This design was run with modified .lib files in place of the original ASAP7 PDK's. Gate delays, capacitances and power were changed (see the excerpt below), so these are not the results of the original ASAP7. The PDK's .lef, .gds and wire RC files are unchanged.

--- src/rtl/mat_cache_seq.sv ---
// Command sequencer in front of a MatCache: expands one load/store command into
// WIDTH row/column/diagonal cache accesses, with vector data on valid/ready streams.
module mat_cache_seq #(
  parameter int WIDTH = 4,
  parameter int CACHE_SIZE = 4,
  localparam int AW = (CACHE_SIZE > 1) ? $clog2(CACHE_SIZE) : 1,
  localparam int CW = (WIDTH > 1) ? $clog2(WIDTH) : 1
) (
  input  logic                    clock,
  input  logic                    reset,
  input  logic                    cmd_valid,
  output logic                    cmd_ready,
  input  logic [1:0]              cmd_op,
  input  logic [AW-1:0]           cmd_addr,
  input  logic                    in_valid,
  output logic                    in_ready,
  input  logic [WIDTH-1:0][31:0]  in_data,
  output logic                    out_valid,
  input  logic                    out_ready,
  output logic [WIDTH-1:0][31:0]  out_data,
  output logic                    busy,
  output logic                    done,
  output logic [1:0]              read_op,
  output logic [AW-1:0]           read_addr1,
  output logic [AW-1:0]           read_addr2,
  output logic [CW-1:0]           read_param,
  output logic [1:0]              write_op,
  output logic [AW-1:0]           write_addr1,
  output logic [CW-1:0]           write_param,
  output logic [WIDTH-1:0][31:0]  data_in,
  input  logic [WIDTH-1:0][31:0]  data_out
);

  localparam logic [1:0] RD_NONE = 2'd0;
  localparam logic [1:0] RD_ROW  = 2'd1;
  localparam logic [1:0] RD_DIAG = 2'd3;
  localparam logic [1:0] WR_NONE = 2'd0;
  localparam logic [1:0] WR_ROW  = 2'd1;
  localparam logic [1:0] WR_COL  = 2'd2;
  localparam logic [CW-1:0] LAST = CW'(WIDTH - 1);

  typedef enum logic [1:0] {S_IDLE, S_LOAD, S_STORE} state_t;

  state_t        state_q, state_d;
  logic [CW-1:0] cnt_q, cnt_d;
  logic [1:0]    op_q, op_d;
  logic [AW-1:0] addr_q, addr_d;
  logic          done_q, done_d;
  logic          beat;

  always_ff @(posedge clock) begin
    if (reset) begin
      state_q <= S_IDLE;
      cnt_q   <= '0;
      op_q    <= '0;
      addr_q  <= '0;
      done_q  <= 1'b0;
    end else begin
      state_q <= state_d;
      cnt_q   <= cnt_d;
      op_q    <= op_d;
      addr_q  <= addr_d;
      done_q  <= done_d;
    end
  end

  always_comb begin
    state_d     = state_q;
    cnt_d       = cnt_q;
    op_d        = op_q;
    addr_d      = addr_q;
    done_d      = 1'b0;
    beat        = 1'b0;
    cmd_ready   = 1'b0;
    busy        = 1'b1;
    in_ready    = 1'b0;
    out_valid   = 1'b0;
    read_op     = RD_NONE;
    read_addr1  = '0;
    read_addr2  = '0;
    read_param  = '0;
    write_op    = WR_NONE;
    write_addr1 = '0;
    write_param = '0;
    data_in     = in_data;
    out_data    = data_out;

    unique case (state_q)
      S_IDLE: begin
        busy      = 1'b0;
        cmd_ready = 1'b1;
        if (cmd_valid) begin
          op_d    = cmd_op;
          addr_d  = cmd_addr;
          cnt_d   = '0;
          state_d = cmd_op[1] ? S_STORE : S_LOAD;
        end
      end
      S_LOAD: begin
        in_ready    = 1'b1;
        write_addr1 = addr_q;
        write_param = cnt_q;
        // The cache captures the vector on the same edge as the handshake.
        if (in_valid) begin
          write_op = op_q[0] ? WR_COL : WR_ROW;
          beat     = 1'b1;
        end
      end
      S_STORE: begin
        out_valid  = 1'b1;
        read_op    = op_q[0] ? RD_DIAG : RD_ROW;
        read_addr1 = addr_q;
        read_addr2 = addr_q;
        read_param = cnt_q;
        beat       = out_ready;
      end
      default: state_d = S_IDLE;
    endcase

    if (beat) begin
      if (cnt_q == LAST) begin
        cnt_d   = '0;
        state_d = S_IDLE;
        done_d  = 1'b1;
      end else begin
        cnt_d = cnt_q + CW'(1);
      end
    end
  end

  assign done = done_q;

endmodule

--- config.mk ---
export PLATFORM = asap7
export DESIGN_NAME = mat_cache_seq
export DESIGN_NICKNAME = d
export VERILOG_FILES = /design/src/rtl/mat_cache_seq.sv
export SDC_FILE = /design/constraint.sdc
export NUM_CORES = 1
export LEC_CHECK = 0
export BUFFER_PORTS_ARGS = -buffer_cell BUFx4_ASAP7_75t_R
export CORE_AREA = 1 1 17.5 17.7
export CORNER = TC
export CTS_BUF_LIST = BUFx4_ASAP7_75t_R BUFx8_ASAP7_75t_R
export CTS_CLUSTER_DIAMETER = 30
export DETAILED_ROUTE_END_ITERATION = 8
export DIE_AREA = 0 0 18.5 18.7
export PLACE_DENSITY = 0.47
export SETUP_SLACK_MARGIN = 30.0
export SLEW_MARGIN = 5
export SYNTH_ARGS = -nofsm -noshare
export SYNTH_HDL_FRONTEND = slang
export SYNTH_SLANG_ARGS = --single-unit
export TC_NLDM_LIB_FILES = /design/modified/asap7sc7p5t_AO_RVT_TT_nldm_211120.lib /design/modified/asap7sc7p5t_INVBUF_RVT_TT_nldm_220122.lib /design/modified/asap7sc7p5t_OA_RVT_TT_nldm_211120.lib /design/modified/asap7sc7p5t_SIMPLE_RVT_TT_nldm_211120.lib /design/modified/asap7sc7p5t_SEQ_RVT_TT_nldm_220123.lib
--- constraint.sdc ---
# times in ps, capacitances in fF
create_clock -name clock -period 450 [get_ports clock]
set_input_delay 135 -clock clock [delete_from_list [all_inputs] [get_ports clock]]
set_output_delay 135 -clock clock [all_outputs]
set_load 2 [all_outputs]
--- asap7_excerpts/config.mk ---
# Some lines of asap7/config.mk
# The design's config.mk overrides what is set with ?=.
export DONT_USE_CELLS          = *x1p*_ASAP7* *xp*_ASAP7*
export DONT_USE_CELLS          += SDF* ICG*
export IO_PLACER_H             ?= M4
export IO_PLACER_V             ?= M5
export PLACE_DENSITY ?= 0.60
export MIN_ROUTING_LAYER       ?= M2
export MIN_CLK_ROUTING_LAYER   ?= M4
export MAX_ROUTING_LAYER       ?= M7
--- asap7_excerpts/tech.lef ---
# Some lines of asap7/lef/asap7_tech_1x_201209.lef
LAYER M1
  TYPE ROUTING ;
  DIRECTION VERTICAL ;
  PITCH 0.036 ;
  WIDTH 0.018 ;
END M1
LAYER M2
  TYPE ROUTING ;
  DIRECTION HORIZONTAL ;
  WIDTH 0.018 ;
  PITCH 0.045 0.036 ;
END M2
LAYER M3
  TYPE ROUTING ;
  DIRECTION VERTICAL ;
  PITCH 0.036 ;
  WIDTH 0.018 ;
END M3
LAYER M4
  TYPE ROUTING ;
  DIRECTION HORIZONTAL ;
  PITCH 0.048 ;
  WIDTH 0.024 ;
END M4
LAYER M5
  TYPE ROUTING ;
  DIRECTION VERTICAL ;
  PITCH 0.048 ;
  WIDTH 0.024 ;
END M5
LAYER M6
  TYPE ROUTING ;
  DIRECTION HORIZONTAL ;
  PITCH 0.064 ;
  WIDTH 0.032 ;
END M6
LAYER M7
  TYPE ROUTING ;
  DIRECTION VERTICAL ;
  PITCH 0.064 ;
  WIDTH 0.032 ;
  TYPE ROUTING ;
  DIRECTION VERTICAL ;
END M7
# Some lines of asap7/lef/asap7sc7p5t_28_R_1x_220121a.lef
SITE asap7sc7p5t
  CLASS CORE ;
  SIZE 0.054 BY 0.270 ;
END asap7sc7p5t
--- asap7_excerpts/setRC.tcl ---
# Some lines of asap7/setRC.tcl
# kohm/um and fF/um, for estimates until the routed wires are extracted.
set_layer_rc -layer M2 -resistance 4.62311E-02 -capacitance 1.84542E-01
set_layer_rc -layer M3 -resistance 3.63251E-02 -capacitance 1.53955E-01
set_layer_rc -layer M4 -resistance 2.03083E-02 -capacitance 1.89434E-01
set_layer_rc -layer M5 -resistance 1.93005E-02 -capacitance 1.71593E-01
set_layer_rc -layer M6 -resistance 1.18619E-02 -capacitance 1.76146E-01
set_layer_rc -layer M7 -resistance 1.25311E-02 -capacitance 1.47030E-01
set_wire_rc -signal -resistance 3.23151E-02 -capacitance 1.73323E-01
set_wire_rc -clock -resistance 5.13971E-02 -capacitance 1.44549E-01
--- asap7_excerpts/modified/cells.lib ---
/* modified .lib: these are not the original PDK's values */
/* An excerpt, not the whole library; the values are the modified ones that the flow read. It holds,
   for a selection of cell families, the type with the most instances after synthesis of the first
   run. It also covers part of the worst setup path after synthesis of the first run. Some of that
   path's arcs have their delay table, with only the index points near the path's slews and loads.
   The other tables are samples, cut to their first index points. All files have the units and
   conditions of the first. Everything else is left out. */
/* /design/modified/asap7sc7p5t_AO_RVT_TT_nldm_211120.lib (modified) */
library (asap7sc7p5t_AO_RVT_TT_nldm_211120) {
  delay_model : table_lookup;
  capacitive_load_unit (1,ff);
  leakage_power_unit : "1pW";
  time_unit : "1ps";
  voltage_unit : "1V";
  input_threshold_pct_fall : 50;
  input_threshold_pct_rise : 50;
  nom_voltage : 0.7;
  output_threshold_pct_fall : 50;
  output_threshold_pct_rise : 50;
  slew_lower_threshold_pct_fall : 10;
  slew_lower_threshold_pct_rise : 10;
  slew_upper_threshold_pct_fall : 90;
  slew_upper_threshold_pct_rise : 90;
  lu_table_template (delay_template_7x7_x1) {
    variable_1 : input_net_transition;
    variable_2 : total_output_net_capacitance;
  }
  cell (AO21x1_ASAP7_75t_R) {
    area : 0.08748;
    leakage_power () {
      value : 129.826;
    }
    pin (Y) {
      direction : output;
      function : "(A1 * A2) + (B)";
      timing () {
        related_pin : "A1";
        timing_sense : positive_unate;
        timing_type : combinational;
        cell_rise (delay_template_7x7_x1) {
          index_1 ("5, 10, 20");
          index_2 ("0.72, 1.44, 2.88");
          values ( \
            "17.8382, 21.3394, 27.7014", \
            "19.0235, 22.523, 28.8792", \
            "21.2007, 24.7039, 31.0731" \
          );
        }
      }
    }
    pin (A1) {
      direction : input;
      capacitance : 0.606067;
      rise_capacitance : 0.606067;
      fall_capacitance : 0.596752;
    }
    pin (A2) {
      direction : input;
      capacitance : 0.621322;
      rise_capacitance : 0.621322;
      fall_capacitance : 0.620875;
    }
    pin (B) {
      direction : input;
      capacitance : 0.622103;
      rise_capacitance : 0.615316;
      fall_capacitance : 0.622103;
    }
  }
}
/* /design/modified/asap7sc7p5t_INVBUF_RVT_TT_nldm_220122.lib (modified) */
library (asap7sc7p5t_INVBUF_RVT_TT_nldm_211120) {
  lu_table_template (delay_template_7x7_x1) {
    variable_1 : input_net_transition;
    variable_2 : total_output_net_capacitance;
  }
  power_lut_template (power_template_7x7_x1) {
    variable_1 : input_transition_time;
    variable_2 : total_output_net_capacitance;
  }
  cell (BUFx2_ASAP7_75t_R) {
    area : 0.0729;
    leakage_power () {
      value : 145.976;
    }
    pin (Y) {
      direction : output;
      function : "A";
      timing () {
        related_pin : "A";
        timing_sense : positive_unate;
        timing_type : combinational;
        cell_rise (delay_template_7x7_x1) {
          index_1 ("5, 10, 20");
          index_2 ("1.44, 2.88");
          values ( \
            "20.5669, 24.5936", \
            "22.7258, 26.668", \
            "26.6492, 30.618" \
          );
        }
      }
      internal_power () {
        related_pin : "A";
        rise_power (power_template_7x7_x1) {
          index_1 ("5, 10");
          index_2 ("1.44, 2.88");
          values ( \
            "0.2016, 0.211241", \
            "0.197372, 0.206212" \
          );
        }
      }
    }
    pin (A) {
      direction : input;
      capacitance : 0.614421;
      rise_capacitance : 0.614421;
      fall_capacitance : 0.614364;
    }
  }
  cell (INVx1_ASAP7_75t_R) {
    area : 0.04374;
    leakage_power () {
      value : 68.5528;
    }
    pin (Y) {
      direction : output;
      function : "!A";
      timing () {
        related_pin : "A";
        timing_sense : negative_unate;
        timing_type : combinational;
        cell_rise (delay_template_7x7_x1) {
          index_1 ("5, 10");
          index_2 ("0.72, 1.44, 2.88");
          values ( \
            "7.59787, 10.8254, 17.1331", \
            "9.5693, 12.7775, 19.0442" \
          );
        }
      }
    }
    pin (A) {
      direction : input;
      capacitance : 0.632327;
      rise_capacitance : 0.632327;
      fall_capacitance : 0.63204;
    }
  }
}
/* /design/modified/asap7sc7p5t_OA_RVT_TT_nldm_211120.lib (modified) */
library (asap7sc7p5t_OA_RVT_TT_nldm_211120) {
  lu_table_template (delay_template_7x7_x1) {
    variable_1 : input_net_transition;
    variable_2 : total_output_net_capacitance;
  }
  cell (OA21x2_ASAP7_75t_R) {
    area : 0.10206;
    leakage_power () {
      value : 213.386;
    }
    pin (Y) {
      direction : output;
      function : "(A1 * B) + (A2 * B)";
      timing () {
        related_pin : "A1";
        timing_sense : positive_unate;
        timing_type : combinational;
        cell_rise (delay_template_7x7_x1) {
          index_1 ("5, 10");
          index_2 ("1.44, 2.88, 5.76");
          values ( \
            "31.342, 36.8219, 46.3332", \
            "33.6019, 39.0781, 48.5776" \
          );
        }
      }
    }
    pin (A1) {
      direction : input;
      capacitance : 0.571325;
      rise_capacitance : 0.563559;
      fall_capacitance : 0.571325;
    }
    pin (A2) {
      direction : input;
      capacitance : 0.602438;
      rise_capacitance : 0.601442;
      fall_capacitance : 0.602438;
    }
    pin (B) {
      direction : input;
      capacitance : 0.589834;
      rise_capacitance : 0.589834;
      fall_capacitance : 0.582064;
    }
  }
}
/* /design/modified/asap7sc7p5t_SIMPLE_RVT_TT_nldm_211120.lib (modified) */
library (asap7sc7p5t_SIMPLE_RVT_TT_nldm_211120) {
  lu_table_template (delay_template_7x7_x1) {
    variable_1 : input_net_transition;
    variable_2 : total_output_net_capacitance;
  }
  power_lut_template (power_template_7x7_x1) {
    variable_1 : input_transition_time;
    variable_2 : total_output_net_capacitance;
  }
  cell (AND2x2_ASAP7_75t_R) {
    area : 0.08748;
    pin (Y) {
      direction : output;
      function : "(A * B)";
      timing () {
        related_pin : "B";
        timing_sense : positive_unate;
        timing_type : combinational;
        cell_rise (delay_template_7x7_x1) {
          index_1 ("10, 20, 40");
          index_2 ("1.44, 2.88");
          values ( \
            "27.3546, 32.0416", \
            "31.3171, 35.9696", \
            "37.9413, 42.7075" \
          );
        }
      }
    }
    pin (A) {
      direction : input;
      capacitance : 0.594491;
      rise_capacitance : 0.594491;
      fall_capacitance : 0.578227;
    }
    pin (B) {
      direction : input;
      capacitance : 0.647376;
      rise_capacitance : 0.647011;
      fall_capacitance : 0.647376;
    }
  }
  cell (AND3x1_ASAP7_75t_R) {
    area : 0.08748;
    leakage_power () {
      value : 115.874;
    }
    pin (Y) {
      direction : output;
      function : "(A * B * C)";
      timing () {
        related_pin : "C";
        timing_sense : positive_unate;
        timing_type : combinational;
        cell_rise (delay_template_7x7_x1) {
          index_1 ("5, 10");
          index_2 ("0.72, 1.44, 2.88");
          values ( \
            "30.2921, 35.1654, 43.5754", \
            "31.5697, 36.4347, 44.8341" \
          );
        }
      }
      internal_power () {
        related_pin : "C";
        rise_power (power_template_7x7_x1) {
          index_1 ("5, 10, 20");
          index_2 ("0.72, 1.44");
          values ( \
            "0.105765, 0.110378", \
            "0.102287, 0.106689", \
            "0.0971594, 0.101153" \
          );
        }
      }
    }
    pin (A) {
      direction : input;
      capacitance : 0.725399;
      rise_capacitance : 0.724595;
      fall_capacitance : 0.725399;
    }
    pin (B) {
      direction : input;
      capacitance : 0.680208;
      rise_capacitance : 0.680208;
      fall_capacitance : 0.665554;
    }
    pin (C) {
      direction : input;
      capacitance : 0.679317;
      rise_capacitance : 0.679317;
      fall_capacitance : 0.663311;
    }
  }
  cell (NAND2x1_ASAP7_75t_R) {
    area : 0.08748;
    leakage_power () {
      value : 165.136;
    }
    pin (Y) {
      direction : output;
      function : "(!A) + (!B)";
      timing () {
        related_pin : "A";
        timing_sense : negative_unate;
        timing_type : combinational;
        cell_rise (delay_template_7x7_x1) {
          index_1 ("5, 10, 20");
          index_2 ("0.72, 1.44");
          values ( \
            "12.3487, 15.8761", \
            "14.3901, 18.0333", \
            "18.7433, 22.3179" \
          );
        }
      }
    }
    pin (A) {
      direction : input;
      capacitance : 1.02979;
      rise_capacitance : 1.02979;
      fall_capacitance : 0.99213;
    }
    pin (B) {
      direction : input;
      capacitance : 1.02994;
      rise_capacitance : 1.0284;
      fall_capacitance : 1.02994;
    }
  }
  cell (NOR2x1_ASAP7_75t_R) {
    area : 0.08748;
    leakage_power () {
      value : 104.22;
    }
    pin (Y) {
      direction : output;
      function : "(!A * !B)";
      timing () {
        related_pin : "A";
        timing_sense : negative_unate;
        timing_type : combinational;
        cell_rise (delay_template_7x7_x1) {
          index_1 ("5, 10");
          index_2 ("0.72, 1.44, 2.88");
          values ( \
            "8.83134, 11.501, 16.7604", \
            "10.2621, 12.9529, 18.2395" \
          );
        }
      }
    }
    pin (A) {
      direction : input;
      capacitance : 0.881197;
      rise_capacitance : 0.848094;
      fall_capacitance : 0.881197;
    }
    pin (B) {
      direction : input;
      capacitance : 0.895118;
      rise_capacitance : 0.895118;
      fall_capacitance : 0.892945;
    }
  }
  cell (OR3x1_ASAP7_75t_R) {
    area : 0.08748;
    leakage_power () {
      value : 127.435;
    }
    pin (Y) {
      direction : output;
      function : "(A) + (B) + (C)";
      timing () {
        related_pin : "A";
        timing_sense : positive_unate;
        timing_type : combinational;
        cell_rise (delay_template_7x7_x1) {
          index_1 ("5, 10, 20");
          index_2 ("0.72, 1.44");
          values ( \
            "11.309, 13.9102", \
            "12.7333, 15.3297", \
            "15.1771, 17.7797" \
          );
        }
      }
    }
    pin (A) {
      direction : input;
      capacitance : 0.615169;
      rise_capacitance : 0.615169;
      fall_capacitance : 0.612988;
    }
    pin (B) {
      direction : input;
      capacitance : 0.575184;
      rise_capacitance : 0.563413;
      fall_capacitance : 0.575184;
    }
    pin (C) {
      direction : input;
      capacitance : 0.575482;
      rise_capacitance : 0.562612;
      fall_capacitance : 0.575482;
    }
  }
}
/* /design/modified/asap7sc7p5t_SEQ_RVT_TT_nldm_220123.lib (modified) */
library (asap7sc7p5t_SEQ_RVT_TT_nldm_220123) {
  lu_table_template (delay_template_7x7) {
    variable_1 : input_net_transition;
    variable_2 : total_output_net_capacitance;
  }
  power_lut_template (passive_power_template_7x1) {
    variable_1 : input_transition_time;
  }
  cell (DFFHQNx1_ASAP7_75t_R) {
    area : 0.2916;
    leakage_power () {
      value : 399.742;
    }
    pin (QN) {
      direction : output;
      function : "IQN";
      timing () {
        related_pin : "CLK";
        timing_sense : non_unate;
        timing_type : rising_edge;
        cell_rise (delay_template_7x7) {
          index_1 ("5, 10");
          index_2 ("0.72, 1.44");
          values ( \
            "43.6036, 48.1354", \
            "45.2085, 49.7454" \
          );
        }
      }
    }
    pin (CLK) {
      direction : input;
      capacitance : 0.555441;
      rise_capacitance : 0.555126;
      fall_capacitance : 0.555441;
      internal_power () {
        when : "(!D * !QN)";
        fall_power (passive_power_template_7x1) {
          index_1 ("5, 10, 20");
          values ( \
            "0.837802, 0.832791, 0.824179" \
          );
        }
      }
    }
    pin (D) {
      direction : input;
      capacitance : 0.653822;
      rise_capacitance : 0.653822;
      fall_capacitance : 0.650176;
    }
    ff (IQN,IQNN) {
      clocked_on : "CLK";
      next_state : "!D";
    }
  }
}
The following results are with the modified .lib, not the original.
# ---- Cells and area after synthesis of the first run, for the excerpt's cell types
# lib_cell n area_um2
set synth_cell_usage {}
lappend synth_cell_usage {BUFx2 259 18.881}
lappend synth_cell_usage {INVx1 10 0.437}
lappend synth_cell_usage {AND3x1 9 0.787}
lappend synth_cell_usage {DFFHQNx1 8 2.333}
lappend synth_cell_usage {NOR2x1 7 0.612}
lappend synth_cell_usage {NAND2x1 5 0.437}
lappend synth_cell_usage {OA21x2 4 0.408}
lappend synth_cell_usage {OR3x1 3 0.262}
lappend synth_cell_usage {AO21x1 2 0.175}
lappend synth_cell_usage {AND2x2 1 0.087}
lappend synth_cell_usage {{other types (10)} 12 1.385}
lappend synth_cell_usage {{all cells} 320 25.807}

# ---- Slew, load and delay along the worst setup path after synthesis of the first run
# OpenSTA, ideal clock, no wires.
dict set report synth_path_start {
  path_type {input to output}
  port_arrival_ps 135.0
}
# lib_cell arc edge_in_out in_slew_ps load_cap_fF cell_delay_ps
set synth_arcs {}
lappend synth_arcs {AND3x1 {C to Y} {rise to rise} 0.0 2.34 39.1}
lappend synth_arcs {AND2x2 {B to Y} {rise to rise} 35.3 2.00 38.2}
dict set report synth_capture {
  arrival_ps 212.4
  required_ps 315.0
  setup_slack_ps 102.6
}

The following results are with the modified .lib, not the original.
==> impl_metrics.py, run 1 <==
metrics = {
    "route": {
        "final_antenna_net_count": 0,
        "wl_per_cell_um": 4.738,
        "vias": 1268,
        "wirelength_um": 1014,
        "routed_via_density": 5.925,
        "drt-m2-wl_um": 118,
        "post-route-drc-count": 0,
        "drt_pass1_iterations": 2,
        "route.m4.wl_um": 254,
        "drt_iter0_drc": 10,
        "wl_m3_um": 200,
    },
    "pwr": {
        "cellPowerDensity_nw_per_um2": 5775,
        "p_leak_nw": 14.65,
        "ir_worst_vdd_mv": 0.8354,
    },
    "worst_setup_path": {
        "worst_ep_arrival_time_ps": 272,
        "start_kind": "input pin",
        "crit_type": "in -> out",
        "r2r_setup_slack_ps": 187,
        "cp_data_required_time_ps": 315,
        "cp_max_fo": 4,
        "critPathCaptureType": "output port",
    },
    "yosys": {
        "synth_seq_cells": 8,
        "synth_top_area_cell": "BUFx2",
        "syn_area_um2": 25.81,
        "syn-num-nets": 585,
        "ys_warn_count": 1,
        "synth_top_area_frac": 0.7316,
        "synth.distinct_cells": 20,
        "syn_inst": 320,
        "syn_area_per_cell_um2": 0.08065,
        "yosysSeqAreaShare": 0.09040,
        "synthTopCellsByArea": "BUFx2 73%, DFFHQNx1 9.0%, AND3x1 3.1%",
    },
    "die": {
        "dieArea_um2": 346.0,
        "fp.dieW_um": 18.50,
        "ioPinCount": 540,
        "die_h_um": 18.70,
        "core_area_um2": 271.3,
        "initial_core_util": 0.09514,
        "num_rows": 61,
    },
    "placed_design": {
        "placed_cells": 209,
        "place_ws_ps": 40.56,
        "gp_congestion": 0.4830,
        "io_buffers": 27,
        "hpwl_um": 853.9,
    },
    "cts": {
        "clk_latency_ps": 60,
        "htreeDepth": 1,
        "cts-root-buf": "BUFx4",
        "clock_sinks": 8,
        "cts_buffer_depth": 2,
        "clkSlewWorstSetupHoldPaths_ps": 18,
        "cts_made_buffers": 3,
        "cts_hold_buf": 0,
        "cts_tree": "done",
    },
    "grt": {
        "grt_pass1_wl_um": 1159,
        "first_global_vias": 1230,
        "grtUsageTotal": 0.03224,
        "grt_max_degree": 10,
        "grt_remaining_overflow": 0,
    },
    "finish": {
        "final_cells": 214,
        "fin_nets": 359,
        "area_delta_synth_final_pct": -47.06,
        "antenna_cells": 0,
        "drive_gt1_frac": 0.5217,
        "fin_util": 0.05036,
    },
    "sta": {
        "setup_viol": 0,
        "fin_ws_ps": 42.56,
        "rsz0062_at_grt": "false",
        "tightest_slew_ps": 80.93,
        "finalCriticalPeriod_ps": 407.4,
        "drv_slew": 0,
        "min_period_over_period": 0.9054,
        "setup_tns_ps": 0,
        "maxSlewHeadroom": 0.7471,
        "clock_skew_ps": 2.117,
        "fin_hold_ws_ps": 93.66,
        "fmax_mhz": 2454,
        "hold_violations": 0,
    },
    "hold_path": {
        "hold_class": "reg -> reg",
    },
    "run": {
        "cap_violations": 0,
    },
    "run_status": {
        "status": "completed",
    },
}
==> kinds of logic after synthesis <==
| group | count (synthesis) | share of synthesized area |
|---|---|---|
| simple gates | 31 | 0.1124 |
| flops | 8 | 0.09040 |
| compound gates | 10 | 0.04068 |
| buf+inv | 271 | 0.7565 |
==> Yosys cell counts <==
cell type and n:
AO21x1 2, AND5x1 1, OR2x2 1, OAI21x1 1
DFFHQNx1 8, INVx1 10, AND4x2 1, AND2x4 1
AND2x2 1, BUFx2 259, OA21x2 4, AND4x1 1
NOR2x1 7, AND3x1 9, OA211x2 3, BUFx6f 1
INVx2 1, NAND2x2 1, NAND2x1 5, OR3x1 3
==> timing repair <==
action,4_1_cts,5_1_grt
cloned,0,0
setup buffers,2,0
pin swaps,0,0
hold endpoints to repair,0,0
gates resized for setup,2,1
setup endpoints to repair,8,7
==> sequential cells by signal (all words and copies together) (netlist names) <==
signal	flops
done	1
addr_q	2
cnt_q	2
state_q	2
op_q	1
==> placed cells by master (no fill, tap or decap), types with 2 or more instances in the layout <==
cell type	Yosys	layout
OR3x1	3	3
OA21x2	4	4
AO21x1	2	2
DFFHQNx1	8	7
NAND2x2	1	2
BUFx4	0	30
AND3x1	9	9
NOR2x1	7	7
NAND2x1	5	4
BUFx3	0	2
INVx2	1	2
OA211x2	3	3
INVx1	10	9
==> where the power goes <==
group / switching [mW] / internal [mW]
Combinational: 0.00874 / 0.0104
Clock: 0.0102 / 0.0139
Sequential: 0.00214 / 0.0335
Total: 0.0211 / 0.0578
==> metrics by stage <==
step / power, mW / area, um^2
2_1_floorplan: 0.1103 / 25.81
3_3_place_gp: 0.05549 / 13.09
3_5_place_dp: 0.05543 / 13.09
4_1_cts: 0.08072 / 13.65
5_1_grt: 0.08234 / 13.66
6_report: 0.07890 / 13.66
==> final timing paths <==
path | start | to | depth (start not counted)
max | in_valid | write_op[0] | 4
min | cnt_q[1] | done | 3
max reg2reg | state_q[0] | cnt_q[0] | 5
min reg2reg | cnt_q[1] | done | 3
==> per-layer routing <==
metal / global-route usage / vias up / share of wire
M1: - / 265 / -
M4: 0.03982 / 368 / 0.25
M3: 0.02829 / 139 / 0.20
M5: 0.05859 / 152 / 0.32
M7: 0.005790 / - / 0.019
M2: 0.02125 / 334 / 0.12
M6: 0.03615 / 10 / 0.10
==> area by class of cell <==
class / count / area [um^2]
tap: 122 / 3.558
fill: 984 / 257.6
timing repair buffer: 29 / 2.931
clock buffer: 3 / 0.3062
sequential: 8 / 2.347
inverter: 11 / 0.5103
multi-input combinational: 41 / 4.010
==> worst max-delay path, stage by stage <==
cell	delay, ps
BUFx4	25
AND3x1	44
AND2x2	36
BUFx4	31
Note: power is estimated with default switching activity, not from simulation.
==> run 2, diff against run 1 <==
--- a/config.mk
+++ b/config.mk
@@ -6,13 +6,13 @@
 export NUM_CORES = 1
 export LEC_CHECK = 0
 export BUFFER_PORTS_ARGS = -buffer_cell BUFx4_ASAP7_75t_R
-export CORE_AREA = 1 1 17.5 17.7
+export CORE_AREA = 3 3 15.6 15.8
 export CORNER = TC
 export CTS_BUF_LIST = BUFx4_ASAP7_75t_R BUFx8_ASAP7_75t_R
 export CTS_CLUSTER_DIAMETER = 30
 export DETAILED_ROUTE_END_ITERATION = 8
-export DIE_AREA = 0 0 18.5 18.7
-export PLACE_DENSITY = 0.47
+export DIE_AREA = 0 0 18.6 18.8
+export PLACE_DENSITY = 0.68
 export SETUP_SLACK_MARGIN = 30.0
 export SLEW_MARGIN = 5
 export SYNTH_ARGS = -nofsm -noshare
==> constraint.sdc (replaced) <==
# times in ps, capacitances in fF
create_clock -name clock -period 516 [get_ports clock]
set_input_delay 154.8 -clock clock [delete_from_list [all_inputs] [get_ports clock]]
set_output_delay 154.8 -clock clock [all_outputs]
set_load 2 [all_outputs]
The following results are with the modified .lib, not the original.
==> impl_metrics.py, run 2 (synthesis gave the netlist of run 1 again) <==
metrics = {
    "sta": {
        "clock_skew_ps": 1.336,
        "hold_violations": 0,
        "maxSlewHeadroom": 0.7709,
        "setup_viol": 0,
        "finalCriticalPeriod_ps": 447.0,
        "tightest_slew_ps": 73.30,
        "drv_slew": 0,
        "rsz0062_at_grt": "false",
        "fmax_mhz": 2237,
        "min_period_over_period": 0.8662,
        "setup_tns_ps": 0,
        "fin_ws_ps": 69.04,
    },
    "worst_setup_path": {
        "worst_ep_arrival_time_ps": 292,
        "cp_max_fo": 4,
        "start_kind": "input pin",
        "cp_data_required_time_ps": 361,
        "critPathCaptureType": "output port",
        "crit_type": "in -> out",
    },
    "cts": {
        "clk_latency_ps": 57,
        "cts_made_buffers": 3,
        "cts_resized": 0,
        "clock_sinks": 8,
        "clkSlewWorstSetupHoldPaths_ps": 16,
        "cts-root-buf": "BUFx4",
        "htreeDepth": 1,
        "cts_tree": "done",
        "postCtsSetupBuffers": 0,
        "cts_hold_buf": 0,
        "cts_buffer_depth": 2,
    },
    "route": {
        "drt_iter0_drc": 36,
        "wl_per_cell_um": 5.560,
        "final_antenna_net_count": 0,
        "post-route-drc-count": 0,
        "wirelength_um": 1012,
        "vias": 1275,
        "drt_pass1_iterations": 2,
        "routed_via_density": 7.005,
    },
    "die": {
        "num_rows": 46,
        "initial_core_util": 0.1659,
        "dieArea_um2": 349.7,
        "core_area_um2": 155.6,
        "fp.dieW_um": 18.60,
        "ioPinCount": 540,
        "die_h_um": 18.80,
    },
    "run": {
        "cap_violations": 0,
    },
    "grt": {
        "grt_pass1_wl_um": 1149,
        "first_global_vias": 1230,
        "grtUsageTotal": 0.03128,
        "grt_max_degree": 10,
        "grt_remaining_overflow": 0,
    },
    "finish": {
        "final_common_cell": "BUFx4",
        "reg_top3": "addr_q (2), cnt_q (2), state_q (2)",
        "antenna_cells": 0,
        "final_cell_mix": "30 x BUFx4, 10 x INVx1, 9 x AND3x1, 8 x DFFHQNx1, 7 x NOR2x1",
        "drive_gt1_frac": 0.4778,
        "area_delta_synth_final_pct": -51.47,
        "fin_util": 0.08049,
        "fin_nets": 357,
    },
    "hold_path": {
        "hold_class": "reg -> reg",
    },
    "placed_design": {
        "place_ws_ps": 67.84,
        "gp_congestion": 0.4807,
        "hpwl_um": 869.6,
        "io_buffers": 27,
    },
    "pwr": {
        "p_leak_nw": 14.03,
        "finalPower_mw": 0.06577,
        "ir_worst_vdd_mv": 0.9234,
        "cellPowerDensity_nw_per_um2": 5251,
    },
    "run_status": {
        "status": "completed",
    },
}
[run 2: changes by cell type in the layout (fill, tap and decap cells not counted)]
| cell | before | now |
|---|---|---|
| INVx2 | 2 | 1 |
| DFFHQNx1 | 7 | 8 |
| DFFHQNx2 | 1 | 0 |
| BUFx3 | 2 | 0 |
| INVx1 | 9 | 10 |
| NAND2x1 | 4 | 5 |
| NAND2x2 | 2 | 1 |
[run 2: area by class of cell]
class,count,area [um^2]
Fill cell,605,143.1
Tap cell,92,2.683
Inverter,11,0.4957
Sequential cell,8,2.333
Clock buffer,3,0.3062
Multi-Input combinational cell,41,3.951
Timing Repair Buffer,27,2.756
[run 2: power by group]
group	total, mW	internal, mW	switching [mW]
logic	0.0155	0.00850	0.00697
clock network	0.0189	0.0120	0.00684
registers	0.0314	0.0293	0.00209
[run 2: metal layers]
layer	vias to the layer above	track usage	wire (um)
M7	-	0.004257	16
M6	12	0.04538	134
M5	182	0.05116	325
M4	341	0.03670	226
M3	154	0.02825	191
M2	325	0.02138	118
M1	261	-	-
[run 2: stage by stage]
stage               instances  hold slack, ps  cell area, um^2
floorplan                 320           83.73            25.81
global placement          179           89.08            12.22
detailed placement        179           89.76            12.22
CTS                       182           90.06            12.52
global route              182           92.55            12.52
finish                    182           90.65            12.52
[run 2: final timing paths]
path / from / endpoint / slack [ps] / depth (start not counted)
hold reg to reg: state_q[0] / state_q[1] / 91 / 1
setup / recovery: in_valid / write_op[0] / 69 / 4
setup reg to reg: state_q[0] / cnt_q[0] / 261 / 4
hold / removal: state_q[0] / state_q[1] / 91 / 1
[run 2: worst max-delay path, cell delays in order]
cell    delay (ps)
BUFx4           25
AND3x1          45
AND2x2          36
BUFx4           31
